**config.mk**
```make
export PLATFORM = asap7
export DESIGN_NAME = fetch_sequencer
export DESIGN_NICKNAME = d
export VERILOG_FILES = /design/src/rtl/fetch_sequencer.sv
export SDC_FILE = /design/constraint.sdc
export NUM_CORES = 1
export LEC_CHECK = 0
export BUFFER_PORTS_ARGS = -buffer_cell BUFx3_ASAP7_75t_R
export CAP_MARGIN = 15
export CORE_UTILIZATION = 54
export CORNER = TC
export CTS_BUF_LIST = BUFx4_ASAP7_75t_R BUFx8_ASAP7_75t_R
export CTS_CLUSTER_DIAMETER = 8
export DETAILED_ROUTE_END_ITERATION = 6
export PLACE_DENSITY_LB_ADDON = 0.05
export SLEW_MARGIN = 20
export SYNTH_ARGS = -nofsm -noshare
export SYNTH_HDL_FRONTEND = slang
export SYNTH_SLANG_ARGS = --single-unit
```
**constraint.sdc**
```tcl
# times in ps, capacitances in fF
create_clock -name clk -period 324 [get_ports clk]
set_input_delay 48.6 -clock clk [delete_from_list [all_inputs] [get_ports clk]]
set_output_delay 48.6 -clock clk [all_outputs]
set_load 2 [all_outputs]
```
**src/rtl/fetch_sequencer.sv**
```systemverilog
// Sequential instruction fetch front end.
// Owns the fetch PC, issues word-aligned fetch requests, and buffers in-order
// responses, tagged with their PC, for decode. A redirect flushes buffered
// entries and discards any responses still in flight.
module fetch_sequencer #(
   parameter logic [31:0] RESET_PC  = 32'h0000_0000,
   parameter int unsigned BUF_DEPTH = 2,
   parameter int unsigned CNT_W     = 4
) (
   input  logic        clk,
   input  logic        rst_n,
   input  logic        halt,
   input  logic        redirect,
   input  logic [31:0] redirect_pc,
   output logic        imem_req_valid,
   input  logic        imem_req_ready,
   output logic [31:0] imem_addr,
   input  logic        imem_rsp_valid,
   input  logic [31:0] imem_rsp_data,
   output logic        inst_valid,
   input  logic        inst_ready,
   output logic [31:0] inst,
   output logic [31:0] inst_pc,
   output logic        busy
);

   localparam int unsigned      PTR_W    = (BUF_DEPTH > 1) ? $clog2(BUF_DEPTH) : 1;
   localparam int unsigned      INF_W    = CNT_W + 1;
   localparam logic [PTR_W-1:0] LAST_PTR = PTR_W'(BUF_DEPTH - 1);
   localparam logic [INF_W-1:0] DEPTH_W  = INF_W'(BUF_DEPTH);

   typedef enum logic {
      ST_FETCH = 1'b0,
      ST_DRAIN = 1'b1
   } state_t;

   state_t           r_state;
   logic [31:0]      r_fetch_pc;
   logic [CNT_W-1:0] r_outstanding;
   logic [CNT_W-1:0] r_drop_cnt;
   logic [CNT_W-1:0] r_count;
   logic [PTR_W-1:0] r_rd_ptr;
   logic [PTR_W-1:0] r_wr_ptr;
   logic [PTR_W-1:0] r_tag_rd_ptr;
   logic [PTR_W-1:0] r_tag_wr_ptr;
   logic [31:0]      r_data_mem [BUF_DEPTH];
   logic [31:0]      r_pc_mem   [BUF_DEPTH];
   logic [31:0]      r_tag_mem  [BUF_DEPTH];

   logic [INF_W-1:0] w_inflight;
   logic             w_req_valid;
   logic             w_accept;
   logic             w_rsp_keep;
   logic             w_rsp_drop;
   logic             w_push;
   logic             w_pop;
   logic [CNT_W-1:0] w_out_after_rsp;
   logic [CNT_W-1:0] w_out_next;
   logic [CNT_W-1:0] w_drop_next;
   logic [CNT_W-1:0] w_count_next;
   logic [31:0]      w_redirect_tgt;

   function automatic logic [PTR_W-1:0] f_inc(input logic [PTR_W-1:0] p);
      return (p == LAST_PTR) ? '0 : p + PTR_W'(1);
   endfunction

   // Request gating, handshakes and next-value arithmetic for the counters.
   always_comb begin
      w_inflight      = {1'b0, r_outstanding} + {1'b0, r_count};
      // rst_n in the gate forces the request low as soon as reset asserts,
      // without waiting for a clock edge.
      w_req_valid     = rst_n && (r_state == ST_FETCH) && !halt && !redirect &&
                        (w_inflight < DEPTH_W);
      w_accept        = w_req_valid && imem_req_ready;
      w_rsp_keep      = imem_rsp_valid && (r_drop_cnt == '0);
      w_rsp_drop      = imem_rsp_valid && (r_drop_cnt != '0);
      w_push          = w_rsp_keep && !redirect;
      w_pop           = (r_count != '0) && inst_ready && !redirect;
      w_out_after_rsp = r_outstanding - CNT_W'(imem_rsp_valid);
      w_out_next      = r_outstanding + CNT_W'(w_accept) - CNT_W'(imem_rsp_valid);
      w_drop_next     = r_drop_cnt - CNT_W'(w_rsp_drop);
      w_count_next    = r_count + CNT_W'(w_push) - CNT_W'(w_pop);
      w_redirect_tgt  = redirect_pc & 32'hFFFF_FFFC;
   end

   // Control state: fetch PC, counters, FIFO pointers and FETCH/DRAIN state.
   always_ff @(posedge clk or negedge rst_n) begin
      if (!rst_n) begin
         r_state       <= ST_FETCH;
         r_fetch_pc    <= RESET_PC;
         r_outstanding <= '0;
         r_drop_cnt    <= '0;
         r_count       <= '0;
         r_rd_ptr      <= '0;
         r_wr_ptr      <= '0;
         r_tag_rd_ptr  <= '0;
         r_tag_wr_ptr  <= '0;
      end else if (redirect) begin
         // Every request still outstanding after this cycle's response (which
         // is itself discarded) belongs to the abandoned path, so the new
         // drop count equals the remaining outstanding count.
         r_fetch_pc    <= w_redirect_tgt;
         r_outstanding <= w_out_after_rsp;
         r_drop_cnt    <= w_out_after_rsp;
         r_state       <= (w_out_after_rsp != '0) ? ST_DRAIN : ST_FETCH;
         r_count       <= '0;
         r_rd_ptr      <= '0;
         r_wr_ptr      <= '0;
         r_tag_rd_ptr  <= '0;
         r_tag_wr_ptr  <= '0;
      end else begin
         if (w_accept) begin
            r_fetch_pc   <= r_fetch_pc + 32'd4;
            r_tag_wr_ptr <= f_inc(r_tag_wr_ptr);
         end
         if (w_push) begin
            r_wr_ptr     <= f_inc(r_wr_ptr);
            r_tag_rd_ptr <= f_inc(r_tag_rd_ptr);
         end
         if (w_pop) begin
            r_rd_ptr <= f_inc(r_rd_ptr);
         end
         r_outstanding <= w_out_next;
         r_drop_cnt    <= w_drop_next;
         r_count       <= w_count_next;
         r_state       <= (w_drop_next != '0) ? ST_DRAIN : ST_FETCH;
      end
   end

   // Storage for request tags and buffered {instruction, pc} entries.
   always_ff @(posedge clk) begin
      if (w_accept) begin
         r_tag_mem[r_tag_wr_ptr] <= r_fetch_pc;
      end
      if (w_push) begin
         r_data_mem[r_wr_ptr] <= imem_rsp_data;
         r_pc_mem[r_wr_ptr]   <= r_tag_mem[r_tag_rd_ptr];
      end
   end

   assign imem_req_valid = w_req_valid;
   assign imem_addr      = r_fetch_pc;
   assign inst_valid     = (r_count != '0);
   assign inst           = inst_valid ? r_data_mem[r_rd_ptr] : '0;
   assign inst_pc        = inst_valid ? r_pc_mem[r_rd_ptr]   : '0;
   assign busy           = (r_outstanding != '0) || (r_state == ST_DRAIN);

endmodule

```
==> After elaboration in Yosys (flattened, before gate mapping) <==
Memory sizes are Yosys's and may differ from the RTL's.
Index checks and enable logic that the tools add are counted.
{ "totals": {"ff_bits": 49, "ramBits": 192, "input_bits": 71, "out_inout_bits": 99, "mem_count": 3} }
{ "memory_table": {"columns": ["name", "words", "word_bits", "rd", "rd_clocked_by_memory_dff", "write_ports", "line", "text"], "rows": [
  ["r_data_mem", 2, 32, 1, 0, 1, "46", "logic [31:0] r_data_mem [BUF_DEPTH];"],
  ["r_pc_mem", 2, 32, 1, 0, 1, "47", "logic [31:0] r_pc_mem [BUF_DEPTH];"],
  ["r_tag_mem", 2, 32, 1, 0, 1, "48", "logic [31:0] r_tag_mem [BUF_DEPTH];"]
]} }
{ "classes": {"n_addsub": 12, "n_lt_le_gt_ge": 1, "muxes": 26, "bitwise_logic": 1, "reduce_logical": 22} }
{ "ops": {"columns": ["operator", "n"], "rows": [
  ["$mux 32", 4],
  ["$add 32x3->32 const B", 1],
  ["$reduce_bool 4->1", 5],
  ["$mux 1", 19],
  ["$sub 4x1->4", 4],
  ["$mux 4", 3],
  ["$logic_and 1x1->1", 10],
  ["$add 4x1->4", 2],
  ["$reduce_bool 2->1", 3],
  ["$add 4x4->5", 1],
  ["$lt 5x2->1 const B", 1],
  ["$add 1x1->1 const B", 4],
  ["$logic_not 4->1", 1],
  ["$logic_not 1->1", 2],
  ["$logic_or 1x1->1", 1],
  ["$not 1->1", 1]
]} }

==> Depth between registers and ports, before layout <==
Gate-level depths: netlist (run 1).
{ "logic_depth": {"ltp_word": 9, "ltp_mapped": 9, "depth_no_buf": 8} }

==> Worst setup path after synthesis (run 1) <==
No wires, ideal clock.
{ "synth_path": {"path_type": "reg-to-reg", "from": "reg r_outstanding[2]", "to": "reg r_outstanding[2]", "setup_time_ps": 8.6, "arrival_time_ps": 355.2, "required_time_ps": 315.4, "slack_ps": -39.7, "path_stages_with_launch": 9, "path_buffers": 1, "cell_sequence": "DFFASRHQNx1 AND4x1 AND5x1 AND2x2 BUFx2 XNOR2x2 OR2x2 FAx1 XNOR2x2"} }
{ "synth_via": {"elab_chain_len": 7} }
{ "synth_rtl": {"columns": ["item", "line", "text"], "rows": [
  ["start: declaration", "39", "logic [CNT_W-1:0] r_outstanding;"],
  ["start signal: assignment", "103", "r_outstanding <= w_out_after_rsp;"],
  ["start signal: assignment", "123", "r_outstanding <= w_out_next;"],
  ["$add 4x4->5", "69", "w_inflight = {1'b0, r_outstanding} + {1'b0, r_count};"],
  ["$lt 5x2->1", "73", "(w_inflight < DEPTH_W);"],
  ["$logic_and 1x1->1", "72", "w_req_valid = rst_n && (r_state == ST_FETCH) && !halt && !redirect &&"],
  ["$logic_and 1x1->1", "74", "w_accept = w_req_valid && imem_req_ready;"],
  ["$add 4x1->4", "80", "w_out_next = r_outstanding + CNT_W'(w_accept) - CNT_W'(imem_rsp_valid);"],
  ["$sub 4x1->4", "80", null],
  ["$mux 4 (*)", "98", "end else if (redirect) begin"]
]} }
Every way passes the cells marked *; elsewhere a longest branch is shown, timed or not.
A chain may end at the register's enable or synchronous reset.

==> Final worst setup path (run 1) <==
{ "layout_path": {"from": "reg r_count[2]", "to": "out inst[21]"} }
{ "layout_via": {"elab_chain_len": 2} }
{ "layout_rtl": {"columns": ["item", "line", "text"], "rows": [
  ["start: declaration", "41", "logic [CNT_W-1:0] r_count;"],
  ["start signal: assignment", "125", "r_count <= w_count_next;"],
  ["$reduce_bool 4->1", "143", "assign inst_valid = (r_count != '0);"],
  ["$mux 32", "144", "assign inst = inst_valid ? r_data_mem[r_rd_ptr] : '0;"],
  ["end: declaration", "22", "output logic [31:0] inst,"]
]} }
No other way between the ends.

==> metrics.md, run 1 <==
| Metric | Value |
|---|---|
| Port-buffer cells | `163` |
| Share of cells above drive strength 1 | `40.04%` |
| Crit-path cells | `AND4x1 > INVx3 > BUFx6f > OA211x2 > BUFx3` |
| CTS H-Tree Depth | `1` |
| Avg WL per Cell | `1.858 um` |
| Via count | `11630` |
| Failing checks | `negative setup slack` |
| Crit path largest cell delay | `62 ps` |
| Worst-Skew Late Latency | `98 ps` |
| Combinational fraction of design power | `46.1%` |
| Avg Cell Area, Syn | `0.1297 um^2` |
| Outcome | `finished, violations left` |
| Worst Hold Class | `input port to flip-flop` |
| Worst-margin pin slew | `157.6 ps` |
| CP required | `275 ps` |
| Diodes inserted | `0` |
| Design area | `201.7 um^2` |
| Clock share of power | `18.3%` |
| Leak | `188.3 nW` |
| CP endpoint kind | `output port` |
| WP buf/inv | `3` |
| Die Ht | `19.25 um` |
| Starting DRT DRC Count | `255` |
| Pins Over Slew Limit | `0` |
| Main synth FF type | `DFFHQNx1` |
| Vias in the first global route | `10560` |
| Area leader, netlist | `DFFHQNx1` |
| Placement Cell Area | `181.4 um^2` |
| Post-synthesis sequential area ratio | `44.47%` |
| # setup viols final | `65` |
| Tcrit/Tclk final | `112.4%` |
| RSZ-0062 raised after global routing | `yes` |
| Total CTS buffers | `27` |
| M4 WL | `343 um` |
| Via-to-Cell Ratio | `6.695` |
| Routability cong. | `0.5622` |
| Net switching power | `0.001146 W` |
| Cells after Synth | `1239` |
| CTS Buffer Depth | `3` |
| Dominant delay contributor by cell family on the critical path | `buffers and inverters` |
| Cell with the most instances after synthesis | `DFFHQNx1` |
| Final setup margin | `-40.30 ps` |
| First-pass GRT wire length | `5049 um` |
| Final HPWL DP | `2175 um` |
| Min cycle time layout | `364.3 ps` |
| Switch share | `30.93%` |
| Post-route DRC | `0` |
| Worst vdd ir | `9144 uV` |
| ANT nets after route | `0` |
| GRT overflow | `0` |
| Yosys top cell area share | `33.38%` |
| Synth Warn # | `1` |
| P_int | `0.002559 W` |
| Reg clk slew, reported paths | `16 ps` |
| Largest net degree at the start of global routing | `97` |
| Headroom to the max-slew limit | `50.74%` |
| Core Box Area | `293.0 um^2` |
| Starting Density | `54.85%` |
| M2 WL | `1326 um` |
| CP Launch Type | `flip-flop` |
| Clock sink count | `231` |
| Cell variety after synth | `38` |
| Routed wire length | `3227 um` |
| Die Area | `370.6 um^2` |
| Fraction of registers with async set/reset | `20.35%` |
| Layout Utilization | `68.85%` |
| Setup Skew | `7.290 ps` |
| Final Hold Viols | `0` |
| Count of state elements after synthesis | `231` |
| Drt pass-1 iters | `4` |
| Power per Cell Area | `18370 mW/mm^2` |
| Die Wd | `19.25 um` |
| Ranking of synthesized cells by area | `DFFHQNx1, DFFASRHQNx1, AO21x1` |
| Boundary Pins | `170` |
| Part of the power in registers | `35.6%` |
| Total track usage | `10.22%` |
| Critical path class | `flip-flop to output port` |
| Fin nets | `1665` |
| Crit-path max FO | `10` |
| Max_cap viols | `0` |
| CP max stage cell | `DFFASRHQNx1` |
| Worst Path Arrival | `316 ps` |
| Area Growth Syn to Fin | `25.51%` |
| Tot Pwr | `0.003706 W` |
| Clk Tree Root Cell | `BUFx4` |
| Top post-synthesis cells by count | `DFFHQNx1, AO21x1, INVx1` |
| Max Fclk | `2.745 GHz` |
| M3 Routed Length | `1466 um` |
| Synth Cell Area | `160.7 um^2` |
| CTS tree | `done` |
| Std cell rows | `63` |
==> worst min-delay path, delay by kind of cell <==
family | cells | cell delay (ps)
AO/OA/AOI/OAI | 2 | 37
buffers and inverters | 2 | 32
==> layout make-up <==
type | count | area, um^2
multi-input cells | 773 | 76.55
clock inverters | 5 | 0.2624
tie cells | 51 | 2.231
flip-flops and latches | 231 | 71.47
inverters | 139 | 6.124
repair buffers | 369 | 34.77
well taps | 126 | 3.674
fillers | 1579 | 91.29
clock buffers | 43 | 6.648
==> worst paths after layout <==
check	startpoint	to	slack, ps	cells after the start
setup / recovery	r_count[2]	inst[21]	-40	5
hold / removal	redirect_pc[20]	imem_addr[20]	5	4
setup reg to reg	r_count[3]	r_count[2]	-16	9
hold reg to reg	r_tag_mem[0][29]	r_tag_mem[0][29]	53	1
max in group asynchronous	rst_n	imem_addr[13]	259	4
min in group asynchronous	rst_n	imem_addr[5]	16	4
==> layout by cell type (no fill, tap or decap), drive strengths merged, types with 3 or more instances in the layout <==
cell type / instances
DFFASRHQN: 47
TIEHI: 47
NOR2: 137
NAND2: 137
OA211: 69
AND4: 10
OR5: 5
OR3: 15
OAI21: 4
XOR2: 3
OR4: 10
AO22: 3
BUF: 412
XNOR2: 18
AO21: 156
AND5: 6
AND3: 13
DFFHQN: 184
OA21: 67
AO32: 9
AND2: 54
OA221: 3
TIELO: 4
NOR3: 3
AOI21: 32
INV: 144
OR2: 6
==> metrics by stage <==
step | setup TNS, ps | instances | hold WS [ps] | worst slack [ps]
final | -2375 | 1737 | 5.452 | -40.30
after global routing | -3268 | 1737 | 0.1020 | -54.03
after CTS | -2485 | 1725 | 0.2571 | -42.30
after detailed placement | 0 | 1555 | 53.71 | 5.157
after global placement | 0 | 1555 | 53.05 | 7.353
after floorplan | -17.62 | 1288 | 27.44 | -13.61
==> logic make-up after synthesis <==
| group | Yosys count | share of synthesized area (%) |
|---|---|---|
| compound gates | 352 | 22.64 |
| other cells | 2 | 0.05443 |
| xor+xnor | 21 | 2.095 |
| fa+ha+maj | 2 | 0.2540 |
| buf+inv | 233 | 8.218 |
| flops | 231 | 44.47 |
| simple gates | 398 | 22.27 |
==> timing repair <==
| item | CTS | global route |
|---|---|---|
| setup buffers | 5 | 3 |
| hold buffers | 116 | 7 |
| pin swaps | 3 | 6 |
| hold endpoints to repair | 143 | 10 |
| gates resized for setup | 26 | 41 |
| endpoints found under the setup margin | 65 | 84 |
| gates cloned | 1 | 3 |
==> power by group through the flow <==
| stage | Clock, W | Combinational (W) | Sequential [W] |
|---|---|---|---|
| 3_3_place_gp | 0 | 0.00148 | 0.00134 |
| 4_1_cts | 0.000686 | 0.00157 | 0.00132 |
| 2_1_floorplan | 0 | 0.00104 | 0.00135 |
| 6_report | 0.000677 | 0.00171 | 0.00132 |
| 5_1_grt | 0.000714 | 0.00178 | 0.00133 |
| 3_5_place_dp | 0 | 0.00149 | 0.00135 |
==> state kept, by name, indices dropped and copies added, names as in the netlist <==
register       cells
r_drop_cnt         4
r_count            4
r_pc_mem          60
r_data_mem        64
r_tag_wr_ptr       1
r_wr_ptr           1
r_outstanding      4
r_rd_ptr           1
r_tag_mem         60
imem_addr         30
r_state            1
r_tag_rd_ptr       1
==> routing by layer <==
layer / vias up / part of all wire, % / global-route usage, %
M6: 0 / 0 / 0
M4: 103 / 11 / 2.968
M1: 4721 / - / -
M7: - / 0 / 0
M3: 606 / 45 / 19.36
M5: 0 / 2.8 / 2.043
M2: 6200 / 41 / 25.79
No activity file was read; power rests on OpenSTA's default activity.
==> run 2, diff against run 1 <==
--- a/config.mk
+++ b/config.mk
@@ -8,5 +8,7 @@
 export BUFFER_PORTS_ARGS = -buffer_cell BUFx3_ASAP7_75t_R
 export CAP_MARGIN = 15
-export CORE_UTILIZATION = 54
+export CELL_PAD_IN_SITES_DETAIL_PLACEMENT = 0
+export CELL_PAD_IN_SITES_GLOBAL_PLACEMENT = 1
+export CORE_UTILIZATION = 43
 export CORNER = TC
 export CTS_BUF_LIST = BUFx4_ASAP7_75t_R BUFx8_ASAP7_75t_R
==> constraint.sdc (replaced) <==
# times in ps, capacitances in fF
create_clock -name clk -period 324 [get_ports clk]
set_input_delay 97.2 -clock clk [delete_from_list [all_inputs] [get_ports clk]]
set_output_delay 97.2 -clock clk [all_outputs]
set_load 2 [all_outputs]
==> run 2 against run 1 <==
Non-clock buffer count down 61. Power up 4.8%. Clock skew up 4.5 ps. The run still ends with negative setup slack unresolved. Critical path depth unchanged. Utilization down 14 points. Final cell count down 2.4%. Global-route usage down 1.2 points. Highest routed layer unchanged. Sequential power about the same. Sequential share of layout area down 0.29 points. Clock power up 8.3%. Die area up 23%. Routed wire length up 8.7%.
==> metrics.md, run 2 (synthesis results as in run 1) <==
| Metric | Value |
|---|---|
| Biggest regs | `r_data_mem (64), r_pc_mem (60), r_tag_mem (60)` |
| CTS tree | `done` |
| Die Area | `455.1 um^2` |
| GRT overflow | `0` |
| Total track usage | `8.980%` |
| Crit-path cells | `BUFx24 > BUFx24 > NAND2x1 > OA211x2 > BUFx6f` |
| Avg WL per Cell | `2.069 um` |
| Placement Cell Area | `184.7 um^2` |
| Combinational fraction of design power | `46.9%` |
| Post-route DRC | `0` |
| Clk Tree Root Cell | `BUFx4` |
| CTS H-Tree Depth | `1` |
| Die Wd | `21.33 um` |
| Dominant delay contributor by cell family on the critical path | `buffers and inverters` |
| Worst-Skew Late Latency | `103 ps` |
| M4 WL | `279 um` |
| CP Launch Type | `flip-flop` |
| Worst-margin pin slew | `158.8 ps` |
| Vias in the first global route | `10290` |
| Pins Over Slew Limit | `0` |
| Worst hold start | `redirect_pc[16]` |
| Final setup margin | `-94.25 ps` |
| Largest net degree at the start of global routing | `105` |
| CP required | `227 ps` |
| M3 Routed Length | `1623 um` |
| Drt pass-1 iters | `4` |
| Outcome | `finished, violations left` |
| Worst vdd ir | `5194 uV` |
| Final Hold Viols | `0` |
| Via count | `11420` |
| CP dominant cell by count | `BUFx24` |
| Reg clk slew, reported paths | `16 ps` |
| Clock sink count | `231` |
| Worst Path Arrival | `321 ps` |
| WP buf/inv | `3` |
| Critical path class | `flip-flop to output port` |
| M2 WL | `1527 um` |
| Largest register FFs | `64` |
| Total CTS buffers | `29` |
| CP max stage cell | `DFFASRHQNx1` |
| R2r startpoint | `r_count[0]` |
| RSZ-0062 raised after global routing | `yes` |
| Diodes inserted | `0` |
| Top reg by flops | `r_data_mem` |
| Worst Hold Class | `input port to flip-flop` |
| Port-buffer cells | `163` |
| Switch share | `31.06%` |
| Starting Density | `43.49%` |
| Std cell rows | `71` |
| ANT nets after route | `0` |
| Max_cap viols | `0` |
| Part of the power in registers | `34.3%` |
| Share of cells above drive strength 1 | `40.60%` |
| Tot Pwr | `0.003885 W` |
| Design area | `203.4 um^2` |
| CP endpoint kind | `output port` |
| Routability cong. | `0.5279` |
| Source of the critical timing path | `r_rd_ptr` |
| Failing checks | `negative setup slack` |
| Most frequent cells in the layout | `BUFx3, DFFHQNx1, AO21x1` |
| Post-CTS Hold Fix Bufs | `0` |
| Final HPWL DP | `2340 um` |
| Power per Cell Area | `19100 mW/mm^2` |
| Tcrit/Tclk final | `129.1%` |
| Area Growth Syn to Fin | `26.56%` |
| Leak | `197.5 nW` |
| P_int | `0.002678 W` |
| Top Layer Used | `M5` |
| Max Fclk | `2.391 GHz` |
| Fin nets | `1606` |
| # setup viols final | `66` |
| Routed wire length | `3509 um` |
| First-pass GRT wire length | `5351 um` |
| Core Box Area | `369.6 um^2` |
| Commonest non-fill, non-tap cell in the layout | `BUFx3` |
| Via-to-Cell Ratio | `6.734` |
| Fill cell count | `2067` |
| Crit-path max FO | `25` |
| Die Ht | `21.33 um` |
| Setup Skew | `11.74 ps` |
| Headroom to the max-slew limit | `50.38%` |
| Net switching power | `0.001207 W` |
| CTS Buffer Depth | `3` |
| Crit path largest cell delay | `71 ps` |
| Clock share of power | `18.9%` |
| Boundary Pins | `170` |
| Starting DRT DRC Count | `186` |
| Min cycle time layout | `418.3 ps` |
==> run 2: per-stage QoR <==
stage          worst slack [ps]  hold slack [ps]  TNS (ps)  util [%]  instances
4_1_cts                  -90.95            10.83     -5616     53.23       1677
6_report                 -94.25            15.68     -5725     55.04       1696
2_1_floorplan            -38.91            52.06    -73.32         -       1288
5_1_grt                  -111.5            8.082     -6689     55.04       1696
3_5_place_dp             -34.32            53.67    -330.0     49.99       1590
3_3_place_gp             -33.50            53.21    -326.4     49.99       1590
==> run 2: power by group through the flow <==
stage	clock network, W	logic, W	registers, W
floorplan	0	0.00104	0.00135
CTS	0.000743	0.00161	0.00132
global placement	0	0.00152	0.00134
finish	0.000733	0.00182	0.00133
detailed placement	0	0.00152	0.00134
global route	0.000772	0.00191	0.00134
==> run 2: area by class of cell <==
class / count / area [um^2] / area share [%]
clock inverters: 2 / 0.1166 / 0.05734
repair buffers: 308 / 33.42 / 16.43
clock buffers: 50 / 7.509 / 3.691
tie cells: 51 / 2.231 / 1.097
well taps: 142 / 4.141 / 2.036
multi-input cells: 773 / 77.96 / 38.32
flip-flops and latches: 231 / 71.47 / 35.13
inverters: 139 / 6.576 / 3.233
==> run 2: final timing paths <==
kind | end | slack (ps) | cells after the start
max | inst[2] | -94 | 5
min | imem_addr[16] | 16 | 2
max reg2reg | r_count[2] | -10 | 9
min reg2reg | r_tag_mem[0][17] | 53 | 1
max in group asynchronous | imem_addr[22] | 244 | 2
min in group asynchronous | r_drop_cnt[3] | 29 | 2
==> run 2: timing repair <==
action	4_1_cts	5_1_grt
setup buffers	34	20
gates resized for setup	33	78
cloned	1	7
pin swaps	6	30
setup endpoints to repair	95	97
endpoints found under the hold margin	0	0
==> run 2: worst reg2reg max path: cells and delay by family (launching register included) <==
family / cells / stage delay (ps)
XOR/XNOR: 3 / 98
buffers and inverters: 1 / 25
AND/OR/NAND/NOR: 4 / 109
flip-flops: 1 / 60
adder cells (fa/ha/maj): 1 / 25
==> run 2: per-layer routing <==
layer | global-route usage (%) | vias to the layer above
M1 | - | 4605
M2 | 22.50 | 6187
M3 | 17.34 | 524
M4 | 2.439 | 105
M5 | 1.598 | 0
M6 | 0 | 0
M7 | 0 | -
